==> src/rtl/div_seq_ctrl.sv <==
// -----------------------------------------------------------------------------
// div_seq_ctrl
//   Sequencing controller for a restoring shift/subtract divider. The
//   datapath holds A (partial remainder), Q (dividend/quotient) and M
//   (divisor); this block only issues the strobes that step it through WIDTH
//   iterations and hands the result to the consumer with a valid/ready pair.
//
// Ports
//   clk          in   sole clock, rising edge
//   reset        in   synchronous, active-high
//   start        in   division request, taken only while in_ready=1
//   divisor_zero in   divisor == 0, sampled together with start
//   a_msb        in   sign of A after the subtract (used in CHECK only)
//   out_ready    in   consumer takes the result (used in DONE only)
//   in_ready     out  idle, a new start will be accepted
//   ld           out  load Q and M, clear A
//   lshift       out  shift A:Q left one bit
//   a_sub        out  A <= A - M
//   a_restore    out  A <= A + M (negative trial remainder)
//   q0_wr        out  write Q[0]
//   q0_val       out  value for Q[0]
//   busy         out  run in progress (LOAD..CHECK)
//   out_valid    out  quotient/remainder valid
//   div_by_zero  out  result invalid, divisor was zero (qualified by out_valid)
//
// State  | meaning
// -------+-------------------------------------------------------------
// IDLE   | waiting for start, in_ready=1
// LOAD   | operands loaded into the datapath, iteration counter cleared
// SHIFT  | A:Q shifted left one bit
// SUB    | trial subtract A - M
// CHECK  | quotient bit written, A restored when the trial went negative
// DONE   | result presented until out_ready
// -----------------------------------------------------------------------------
module div_seq_ctrl #(
  parameter int WIDTH = 16
) (
  input  logic clk,
  input  logic reset,
  input  logic start,
  input  logic divisor_zero,
  input  logic a_msb,
  input  logic out_ready,
  output logic in_ready,
  output logic ld,
  output logic lshift,
  output logic a_sub,
  output logic a_restore,
  output logic q0_wr,
  output logic q0_val,
  output logic busy,
  output logic out_valid,
  output logic div_by_zero
);

  localparam int CW = (WIDTH > 2) ? $clog2(WIDTH) : 1;
  localparam logic [CW-1:0] LAST_ITER = CW'(WIDTH - 1);

  typedef enum logic [2:0] {
    S_IDLE  = 3'd0,
    S_LOAD  = 3'd1,
    S_SHIFT = 3'd2,
    S_SUB   = 3'd3,
    S_CHECK = 3'd4,
    S_DONE  = 3'd5
  } state_t;

  state_t          r_state;
  logic [CW-1:0]   r_cnt;
  logic            r_dz;

  logic            r_in_ready;
  logic            r_ld;
  logic            r_lshift;
  logic            r_a_sub;
  logic            r_q0_wr;
  logic            r_busy;
  logic            r_out_valid;
  logic            r_div_by_zero;

  state_t          w_next;
  logic            w_dz_next;

  always_comb begin
    w_next = r_state;
    case (r_state)
      S_IDLE:  if (start) w_next = S_LOAD;
      S_LOAD:  w_next = r_dz ? S_DONE : S_SHIFT;
      S_SHIFT: w_next = S_SUB;
      S_SUB:   w_next = S_CHECK;
      S_CHECK: w_next = (r_cnt == LAST_ITER) ? S_DONE : S_SHIFT;
      S_DONE:  if (out_ready) w_next = S_IDLE;
      default: w_next = S_IDLE;
    endcase
  end

  // The zero-divisor flag is only captured on the accepting edge; it keeps
  // its value through the run and is only exposed while in DONE.
  assign w_dz_next = (r_state == S_IDLE && start) ? divisor_zero : r_dz;

  // Outputs are decoded from the next state so that they are registered yet
  // still line up with the state they belong to.
  always_ff @(posedge clk) begin
    if (reset) begin
      r_state       <= S_IDLE;
      r_cnt         <= '0;
      r_dz          <= 1'b0;
      r_in_ready    <= 1'b1;
      r_ld          <= 1'b0;
      r_lshift      <= 1'b0;
      r_a_sub       <= 1'b0;
      r_q0_wr       <= 1'b0;
      r_busy        <= 1'b0;
      r_out_valid   <= 1'b0;
      r_div_by_zero <= 1'b0;
    end else begin
      r_state <= w_next;
      r_dz    <= w_dz_next;

      if (r_state == S_LOAD) begin
        r_cnt <= '0;
      end else if (r_state == S_CHECK && r_cnt != LAST_ITER) begin
        r_cnt <= r_cnt + 1'b1;
      end

      r_in_ready    <= (w_next == S_IDLE);
      r_ld          <= (w_next == S_LOAD);
      r_lshift      <= (w_next == S_SHIFT);
      r_a_sub       <= (w_next == S_SUB);
      r_q0_wr       <= (w_next == S_CHECK);
      r_busy        <= (w_next != S_IDLE) && (w_next != S_DONE);
      r_out_valid   <= (w_next == S_DONE);
      r_div_by_zero <= (w_next == S_DONE) && w_dz_next;
    end
  end

  assign in_ready    = r_in_ready;
  assign ld          = r_ld;
  assign lshift      = r_lshift;
  assign a_sub       = r_a_sub;
  assign q0_wr       = r_q0_wr;
  assign busy        = r_busy;
  assign out_valid   = r_out_valid;
  assign div_by_zero = r_div_by_zero;

  // Restore decision needs the sign of the subtract result from this very
  // cycle, so it is gated combinationally by the registered CHECK strobe.
  assign a_restore   = r_q0_wr & a_msb;
  assign q0_val      = r_q0_wr & ~a_msb;

endmodule

==> config.mk <==
export PLATFORM = asap7
export DESIGN_NAME = div_seq_ctrl
export DESIGN_NICKNAME = d
export VERILOG_FILES = /design/src/rtl/div_seq_ctrl.sv
export SDC_FILE = /design/constraint.sdc
export NUM_CORES = 1
export LEC_CHECK = 0
export ABC_AREA = 1
export BUFFER_PORTS_ARGS = -buffer_cell BUFx2_ASAP7_75t_R
export CAP_MARGIN = 30
export CORE_UTILIZATION = 48
export CORNER = TC
export DETAILED_ROUTE_END_ITERATION = 8
export PLACE_DENSITY = 0.74
export SYNTH_ARGS = -nofsm -noshare
export SYNTH_HDL_FRONTEND = slang
export SYNTH_SLANG_ARGS = --single-unit
==> constraint.sdc <==
# times in ps, capacitances in fF
create_clock -name clk -period 215 [get_ports clk]
set_clock_uncertainty 5 [all_clocks]
set_input_delay 10.75 -clock clk [delete_from_list [all_inputs] [get_ports clk]]
set_output_delay 10.75 -clock clk [all_outputs]
set_load 1 [all_outputs]
# Yosys cells after proc, flatten, opt, wreduce, memory -nomap -nowiden
# Index checks and enable logic that the tools add are counted.
# word_totals
ff_bits	16
input_bits	6
wordCells	42
# classes
add_sub_neg	1
n_eq_ne	13
mux	6
n_bitwise	3
reduce_logical	8
# op_table
op	count
$pmux W3 S6	1
$eq A3 B2 Y1 const B	4
$eq A3 B3 Y1 const B	4
$mux W3	4
$eq A3 B1 Y1 const B	2
$logic_not A3 Y1	2
$add A4 B1 Y4 const B	1
$eq A4 B4 Y1 const B	1
$logic_and A1 B1 Y1	4
$ne A4 B4 Y1 const B	1
$ne A3 B3 Y1 const B	1
$reduce_bool A3 Y1	1
$and A1 B1 Y1	2
$reduce_or A2 Y1	1
$mux W1	1
$not A1 Y1	1

# Depth between registers and ports, before layout
# Gate-level depths: netlist (run 1).
# depth
depth_word	5
ltp_mapped	7
depth_no_buf	7

# Worst setup path after synthesis (run 1)
# OpenSTA, ideal clock, no wires.
# synth_timing
path_kind	reg-to-reg
startpoint	register r_state[2]
endpoint	register r_in_ready, in the netlist in_ready
setup_ps	15.0
arrival_ps	197.8
required_time_ps	195.0
path_slack_ps	-2.9
stages_incl_launch_ff	8
cell_sequence	DFFHQNx1 INVx3 NAND2x1 NOR2x1 AOI21x1 NAND2x1 NAND2x1 AND2x4
# synth_between
elab_chain_len	3
elab_cells_between_ends	10
cone_classes	eq/ne: 5; mux: 3; reduce/logical: 2
# synth_rtl
element	line	text
start, declared	68	state_t r_state;
start signal, assigned	117	r_state <= w_next;
$eq A3 B3 Y1, or another cell as far along	86	case (r_state)
$pmux W3 S6 (*)	86	
$logic_not A3 Y1 (*)	126	r_in_ready <= (w_next == S_IDLE);
end signal, assigned	126	
end, declared	72	logic r_in_ready;
# Mark *: on every way between the ends. The rest lies on a longest branch, timed or not.
# A chain may end at the register's enable or synchronous reset.

# Final worst setup path (run 1)
# layout_timing
startpoint	register r_state[0]
endpoint	register r_in_ready, in the netlist in_ready
# Same word-level chain as after synthesis.

==> results of run 1 <==
[power breakdown]
group          switching (W)   total, W  internal [W]
clock              0.0000260  0.0000405     0.0000145
sequential        0.00000313   0.000102     0.0000991
combinational      0.0000296  0.0000580     0.0000284
total              0.0000587   0.000201      0.000142
[through the flow]
stage	hold WS [ps]	area, um^2	worst slack [ps]	total power (W)	TNS [ps]
2_1_floorplan	15.51	11.10	-2.877	0.0001436	-2.877
3_3_place_gp	36.59	13.88	-1.557	0.0001586	-1.557
3_5_place_dp	36.93	13.88	-3.383	0.0001592	-3.383
4_1_cts	4.873	14.62	-6.001	0.0002015	-7.302
5_1_grt	4.852	14.71	-16.00	0.0002071	-58.34
6_report	6.868	14.71	-7.237	0.0002007	-16.28
[layer usage]
metal	track usage (%)	vias up	routed length [um]
M6	0	0	0
M3	11.13	31	86
M1	-	327	-
M7	0	-	0
M5	3.220	0	9
M4	2.479	15	14
M2	9.697	389	63
[repair_timing]
| item | in CTS | in global routing |
|---|---|---|
| pin swaps | 7 | 9 |
| setup endpoints to repair | 1 | 8 |
| gates resized for setup | 2 | 0 |
| hold endpoints to repair | 2 | 0 |
| setup buffers | 2 | 1 |
| hold buffers | 2 | 0 |
[final timing paths]
kind	startpoint	endpoint	slack, ps	depth (start not counted)
min reg2reg	r_cnt[3]	r_cnt[3]	67	2
max	r_state[0]	in_ready	-7	7
min	start	ld	7	3
max reg2reg	r_state[0]	in_ready	-7	7
[cells by family (layout without fill, tap and decap cells)]
family / count (synthesis) / in the layout / share of synthesized area (%)
DFF: 16 / 16 / 42.05
xor gates and xnor gates: 1 / 1 / 1.445
and+or+nand+nor: 35 / 35 / 32.33
AOI/OAI and AO/OA: 12 / 12 / 12.35
buffers and inverters: 26 / 57 / 11.83
[layout by cell type, fill, tap and decap left out]
cell      synthesis  layout
AND2x4            1       1
BUFx2             0      20
NOR2x1           10      10
INVx3             1       1
OA211x2           1       1
AND2x2            8       8
NAND2x1           7       7
BUFx6f            1       2
OA21x2            2       2
AO21x1            2       2
INVx1            21      20
BUFx3             0      10
AOI211x1          1       1
AND3x1            1       1
AOI21x1           4       4
XOR2x2            1       1
AND3x4            1       1
DFFHQNx1         16      16
NAND2x2           3       3
OAI21x1           2       2
NAND3x2           0       1
INVx2             3       4
NOR3x1            1       1
AND4x1            2       2
[cell type report]
| class | count | area share [%] |
|---|---|---|
| Multi-Input combinational cell | 48 | 35.68 |
| Sequential cell | 16 | 31.71 |
| Timing Repair Buffer | 29 | 16.35 |
| Inverter | 25 | 8.028 |
| Tap cell | 34 | 6.739 |
| Clock buffer | 3 | 1.487 |
[synthesized netlist by cell type, drive strengths merged]
| library cell | instances |
|---|---|
| INV | 25 |
| DFFHQN | 16 |
| NAND2 | 10 |
| NOR2 | 10 |
| AND2 | 9 |
| AOI21 | 4 |
| AND3 | 2 |
| AND4 | 2 |
| AO21 | 2 |
| OA21 | 2 |
| OAI21 | 2 |
| AOI211 | 1 |
| BUF | 1 |
| NAND3 | 1 |
| NOR3 | 1 |
| OA211 | 1 |
| XOR2 | 1 |
[flip-flops by register name, indices dropped and copies added (netlist names)]
register	cells
r_cnt	4
r_state	3
a_sub	1
busy	1
div_by_zero	1
in_ready	1
ld	1
lshift	1
out_valid	1
q0_wr	1
r_dz	1
[worst max-delay path: cells and delay by family, from the launching register on]
kind / cells / cell delay, ps
simple gates: 5 / 95
flops: 1 / 62
compound gates: 1 / 26
buf+inv: 1 / 22
==> impl_metrics.json, run 1 <==
{
  "run_status": "complete, but fails checks",
  "violations": "setup timing",
  "antenna_cells": 0,
  "initial_utilization_pct": 50.87,
  "via_per_inst": 4.916,
  "dieArea_um2": 46.34,
  "grt_setup_unrepaired": "yes",
  "syn_area_um2": 11.10,
  "multi_input_area_um2": 5.249,
  "nNetsFinal": 129,
  "setup_viol": 4,
  "critPathKind": "register to register",
  "cts_tree": "built",
  "die_w_um": 6.807,
  "yosys.area.top_type_share_pct": 42.05,
  "slew-limit-headroom_pct": 85.99,
  "io_pins": 16,
  "drtPass1Iterations": 2,
  "grt_pass1_wl_um": 291,
  "gp_congestion": 0.4857,
  "ys_seq_area_share_pct": 42.05,
  "start_kind": "register",
  "ys_top_cells_by_area": "DFFHQNx1, INVx1, NOR2x1",
  "grt_pass1_vias": 772,
  "final_max_slew_viol_count": 0,
  "detail_route.wl_per_cell_um": 1.123,
  "coreArea_um2": 21.81,
  "syn_nets": 96,
  "drive_above_1_share_pct": 45.45,
  "die_height_um": 6.807,
  "remaining_drc_errors": 0,
  "cts.clk_slew.worst_paths_ps": 27,
  "numPortBuffers": 15,
  "vias": 762,
  "fin_crit_sh_pct": 103.4,
  "dr.first_iter.drc_count": 10,
  "hold_path_class": "primary input to register",
  "synth-warning-count": 1,
  "synthDistinctLibCells": 22,
  "htree_levels": 1,
  "std_cell_rows": 17,
  "grt-ovfl-total": 0,
  "dp.cells": 147,
  "grt_max_degree": 10,
  "root_buffer": "BUFx2",
  "path_cells": "INVx2, NAND2x1, NOR2x1, AOI21x1, NAND2x1, NAND2x1, AND2x4",
  "clk_latency_ps": 43,
  "yosysTopAreaCell": "DFFHQNx1",
  "cp_slowest_cell": "DFFHQNx1",
  "hold_viol_final": 0,
  "fin_ws_ps": -7.237,
  "cts_buffer_depth": 2,
  "crit_required_ps": 243,
  "cts_sinks": 16,
  "critPathMaxStageDelay_ps": 62,
  "drt.antenna.violating_nets": 0,
  "endpoint_kind": "register",
  "finalNonFillerCells": 155,
  "track_usage_pct": 5.409,
  "post-dp-hpwl_um": 135.1,
  "drv_cap": 0,
  "cp.arrival_ps": 250,
  "period_needed_ps": 222.2,
  "fillers": 113,
  "numCtsBuffers": 3,
  "power_density_nw_per_um2": 13650,
  "synth.avg_cell_area_um2": 0.1233,
  "seq_area_um2": 4.666,
  "cp_common_cell": "NAND2x1",
  "ir_drop_v": 0.003938,
  "ys_ff_latch": 16,
  "netlist_instances": 90,
  "wl_um": 174,
  "fmax_mhz": 4500,
  "crit_fanout": 6,
  "area_delta_synth_final_pct": 32.59,
  "tightest_slew_ps": 44.83,
  "total_leakage_power_nw": 13.90,
  "final_util_pct": 67.45
}
(Power assumes the default switching activity.)
==> run 2, diff against run 1 <==
--- a/config.mk
+++ b/config.mk
@@ -8,10 +8,9 @@
 export ABC_AREA = 1
 export BUFFER_PORTS_ARGS = -buffer_cell BUFx2_ASAP7_75t_R
 export CAP_MARGIN = 30
-export CORE_UTILIZATION = 48
+export CORE_UTILIZATION = 30
 export CORNER = TC
 export DETAILED_ROUTE_END_ITERATION = 8
-export PLACE_DENSITY = 0.74
 export SYNTH_ARGS = -nofsm -noshare
 export SYNTH_HDL_FRONTEND = slang
 export SYNTH_SLANG_ARGS = --single-unit
==> constraint.sdc (replaced) <==
# times in ps, capacitances in fF
create_clock -name clk -period 215 [get_ports clk]
set_clock_uncertainty 5 [all_clocks]
set_input_delay 43 -clock clk [delete_from_list [all_inputs] [get_ports clk]]
set_output_delay 43 -clock clk [all_outputs]
set_load 1 [all_outputs]
==> run 2 against run 1 <==
The flow still finishes with violations (setup timing). First-iteration DRC count is 60% lower. Clock power is 26% higher. Sequential power hardly changed. Sequential cell count stayed put. Die area is 41% higher. Critical endpoint unchanged. Largest cell class unchanged.
==> impl_metrics.json, run 2 (same netlist as run 1, synthesis figures left out) <==
{
  "post-dp-hpwl_um": 138.4,
  "fin_crit_sh_pct": 102.9,
  "holdCritStartpoint": "reset",
  "dp_worst_setup_slack_ps": -6.530,
  "nNetsFinal": 127,
  "drive_above_1_share_pct": 43.33,
  "seq_area_um2": 4.666,
  "final_max_slew_viol_count": 0,
  "crit_fanout": 4,
  "cts_resized": 0,
  "grt_max_degree": 10,
  "cts_sinks": 16,
  "layout_common_cells": "INVx1, BUFx2, DFFHQNx1",
  "drtPass1Iterations": 2,
  "root_buffer": "BUFx2",
  "area_delta_synth_final_pct": 33.12,
  "largest_register_ffs": 4,
  "setup_viol": 2,
  "track_usage_pct": 3.438,
  "dr.first_iter.drc_count": 4,
  "final_area_um2": 14.77,
  "numCtsBuffers": 3,
  "top_register": "r_cnt",
  "die_height_um": 8.081,
  "endpoint_kind": "register",
  "start_kind": "register",
  "coreArea_um2": 35.93,
  "cp.arrival_ps": 253,
  "detail_route.wl_per_cell_um": 0.9756,
  "cts_tree": "built",
  "power_density_nw_per_um2": 14070,
  "hold_path_class": "primary input to register",
  "vias": 709,
  "r2r_start": "r_state[2]",
  "cts_buffer_depth": 2,
  "fin_ws_ps": -6.259,
  "startpoint": "r_state[2]",
  "top_regs": "r_cnt: 4 flops, r_state: 3 flops",
  "clk_latency_ps": 44,
  "die_w_um": 8.081,
  "htree_levels": 1,
  "mostFrequentLayoutCell": "INVx1",
  "via_per_inst": 4.323,
  "io_pins": 16,
  "place_area_um2": 14.35,
  "drv_cap": 0,
  "grt_pass1_vias": 718,
  "fin_total_pwr_w": 0.0002077,
  "hold_viol_final": 0,
  "ir_drop_v": 0.003036,
  "holdBufCountCts": 0,
  "std_cell_rows": 22,
  "worst_hold_slack_ps": 16.92,
  "numPortBuffers": 15,
  "drt.antenna.violating_nets": 0,
  "grt-ovfl-total": 0,
  "wl_um": 160,
  "cts.clk_slew.worst_paths_ps": 29,
  "antenna_cells": 0,
  "fmax_mhz": 4520,
  "critPathKind": "register to register",
  "gp_congestion": 0.4725,
  "slew-limit-headroom_pct": 84.09,
  "tightest_slew_ps": 50.93,
  "grt_setup_unrepaired": "yes",
  "initial_utilization_pct": 30.88,
  "violations": "setup timing",
  "run_status": "complete, but fails checks",
  "period_needed_ps": 221.3,
  "remaining_drc_errors": 0,
  "total_leakage_power_nw": 13.41,
  "fillers": 186,
  "multi_input_area_um2": 5.118,
  "dieArea_um2": 65.30,
  "crit_required_ps": 247,
  "fin_tns_setup_ps": -12.00,
  "grt_pass1_wl_um": 282
}
==> run 2: cell types whose count changed in the layout (fill, tap and decap cells not counted) <==
cell / delta
BUFx6f: -1
INVx1: +1
BUFx4f: +1
NAND3x2: -1
INVx2: -1
NAND3x1: +1
BUFx2: -2
BUFx3: +1
==> run 2: final cells by class <==
class,count,area share [%]
clock buffer,4,2.270
inverter,25,7.897
multi-input combinational,48,34.65
sequential,16,31.59
tap,44,8.687
timing repair buffer,27,14.91
==> run 2: worst paths after layout <==
check / slack (ps) / cells past startpoint / end
max: -6 / 6 / in_ready
min reg2reg: 65 / 2 / q0_wr
min: 17 / 3 / r_dz
max reg2reg: -6 / 6 / in_ready
==> run 2: worst max-delay path, stage by stage (launching register included) <==
cell,delay (ps)
DFFHQNx1,74
INVx3,18
AND3x4,30
AOI21x1,28
NAND2x1,15
NAND2x1,21
AND2x4,22
==> run 2: power by group <==
group | leakage (nW) | total, W | switching (W) | internal (W)
sequential | 3.55 | 0.000102 | 0.00000310 | 0.0000990
combinational | 9.51 | 0.0000545 | 0.0000278 | 0.0000267
clock | 0.341 | 0.0000511 | 0.0000283 | 0.0000229
==> run 2: what timing repair did <==
item                                    4_1_cts  5_1_grt
pin swaps                                     9        4
endpoints found under the setup margin        4        9
setup buffers                                 1        0
==> run 2: routing by layer <==
layer,vias to the layer above,wire length [um],global-route usage [%]
M1,325,-,-
M2,352,63,6.303
M3,24,79,7.334
M4,8,13,1.888
M5,0,3,1.190
M6,0,0,0
M7,-,0,0
==> run 2: per-stage QoR <==
stage	std cells	util, %
2_1_floorplan	90	-
3_3_place_gp	159	39.94
3_5_place_dp	159	39.94
4_1_cts	164	41.11
5_1_grt	164	41.11
6_report	164	41.11
==> run 3, diff against run 2 <==
==> constraint.sdc (replaced) <==
# times in ps, capacitances in fF
create_clock -name clk -period 250 [get_ports clk]
set_clock_uncertainty 5 [all_clocks]
set_input_delay 50 -clock clk [delete_from_list [all_inputs] [get_ports clk]]
set_output_delay 50 -clock clk [all_outputs]
set_load 1 [all_outputs]
==> run 3 against run 2 <==
Final cell count is 7.3% lower. Cell area is 7.5% lower. The flow now finishes without violations. Register-to-register slack better by 20 ps. Fmax is 6.4% lower. Largest power group unchanged. Core utilization is 3.1 points lower. Critical path depth stayed put. First-iteration DRC count grew to 3.5 times the previous value. Sequential share of layout area is 2.6 points higher. Global-route usage is 0.22 points lower.
==> impl_metrics.json, run 3 (same netlist as run 1, synthesis figures left out) <==
{
  "cts_sinks": 16,
  "fillers": 191,
  "nNetsFinal": 115,
  "remaining_drc_errors": 0,
  "crit_required_ps": 278,
  "clk_latency_ps": 44,
  "vias": 655,
  "mostFrequentLayoutCell": "INVx1",
  "top_register": "r_cnt",
  "dp_worst_setup_slack_ps": 16.77,
  "track_usage_pct": 3.218,
  "switchingPower_w": 0.00004864,
  "detail_route.wl_per_cell_um": 0.9671,
  "cts.clk_slew.worst_paths_ps": 28,
  "p_clk_share_pct": 25.6,
  "cts_resized": 0,
  "initial_utilization_pct": 30.88,
  "ir_drop_v": 0.002944,
  "fin_total_pwr_w": 0.0001697,
  "critPathKind": "register to register",
  "run_status": "completed",
  "drive_above_1_share_pct": 37.04,
  "final_max_slew_viol_count": 0,
  "antenna_cells": 0,
  "crit_fanout": 7,
  "slew-limit-headroom_pct": 77.64,
  "start_kind": "register",
  "drtPass1Iterations": 2,
  "tightest_slew_ps": 71.56,
  "grt-ovfl-total": 0,
  "gp_congestion": 0.4648,
  "numPortBuffers": 15,
  "top_regs": "r_cnt: 4 flops, r_state: 3 flops",
  "fin_ws_ps": 13.59,
  "p_int_w": 0.0001211,
  "hold_viol_final": 0,
  "htree_levels": 1,
  "die_w_um": 8.081,
  "worst_hold_slack_ps": 24.48,
  "dr.first_iter.drc_count": 14,
  "final_util_pct": 38.03,
  "fmax_mhz": 4230,
  "setup_viol": 0,
  "grt_setup_unrepaired": "no",
  "drv_cap": 0,
  "dieArea_um2": 65.30,
  "cts_buffer_depth": 2,
  "fin_crit_sh_pct": 94.56,
  "post-cts-setup-buffers": 0,
  "multi_input_area_um2": 5.118,
  "drt.antenna.violating_nets": 0,
  "io_pins": 16,
  "fin_tns_setup_ps": 0,
  "holdBufCountCts": 0,
  "area_delta_synth_final_pct": 23.13,
  "via_per_inst": 4.309,
  "hold_path_class": "primary input to register",
  "power_frac_seq_pct": 53.1,
  "std_cell_rows": 22,
  "combPwrFrac_pct": 21.3,
  "grt_max_degree": 10,
  "seq_area_um2": 4.666,
  "post-dp-hpwl_um": 126.2,
  "power_density_nw_per_um2": 12420,
  "largest_register_ffs": 4,
  "grt_pass1_wl_um": 265,
  "wl_um": 147,
  "cp.arrival_ps": 265,
  "coreArea_um2": 35.93,
  "die_height_um": 8.081,
  "endpoint_kind": "register",
  "grt_pass1_vias": 666,
  "numCtsBuffers": 3,
  "total_leakage_power_nw": 11.40,
  "swShare_pct": 28.66,
  "layout_common_cells": "INVx1, BUFx2, DFFHQNx1",
  "cts_tree": "built",
  "period_needed_ps": 236.4,
  "root_buffer": "BUFx2"
}
[run 3: changes by cell type in the layout (fill, tap and decap cells not counted)]
cell / before / now
BUFx3: 11 / 0
BUFx6f: 1 / 0
[run 3: area by class of cell]
class                           count  area share [%]
Clock buffer                        4           2.455
Inverter                           25           8.538
Multi-Input combinational cell     48           37.46
Sequential cell                    16           34.15
Tap cell                           44           9.392
Timing Repair Buffer               15           8.004
[run 3: metal layers]
layer / GRT usage, % / routed length [um] / vias up
M3: 6.119 / 66 / 27
M1: - / - / 301
M7: 0 / 0 / -
M2: 6.254 / 61 / 316
M6: 0 / 0 / 0
M4: 2.077 / 12 / 11
M5: 1.388 / 6 / 0
[run 3: worst max-delay path, stage by stage, from the launching register on]
cell and delay [ps]:
DFFHQNx1 82, NAND3x1 41, NOR2x1 18, NOR2x1 23, NAND2x2 16, OAI21x1 19, AND2x4 22
[run 3: worst paths after layout]
kind,start,to,slack (ps),cells after the start
setup reg to reg,r_state[1],in_ready,14,6
hold reg to reg,r_cnt[3],r_cnt[3],66,2
hold / removal,reset,r_dz,24,3
setup / recovery,r_state[1],in_ready,14,6
[run 3: metrics by stage]
| stage | instances | instance area [um^2] |
|---|---|---|
| 5_1_grt | 152 | 13.66 |
| 3_5_place_dp | 148 | 13.33 |
| 4_1_cts | 152 | 13.66 |
| 2_1_floorplan | 90 | 11.10 |
| 3_3_place_gp | 148 | 13.33 |
| 6_report | 152 | 13.66 |
[run 3: power groups by stage]
stage | Sequential [W] | Combinational [W] | Clock, W
after global placement | 0.0000935 | 0.0000365 | 0
after floorplan | 0.0000917 | 0.0000318 | 0
after global routing | 0.0000904 | 0.0000387 | 0.0000470
final | 0.0000900 | 0.0000362 | 0.0000435
after detailed placement | 0.0000935 | 0.0000366 | 0
after CTS | 0.0000901 | 0.0000368 | 0.0000449
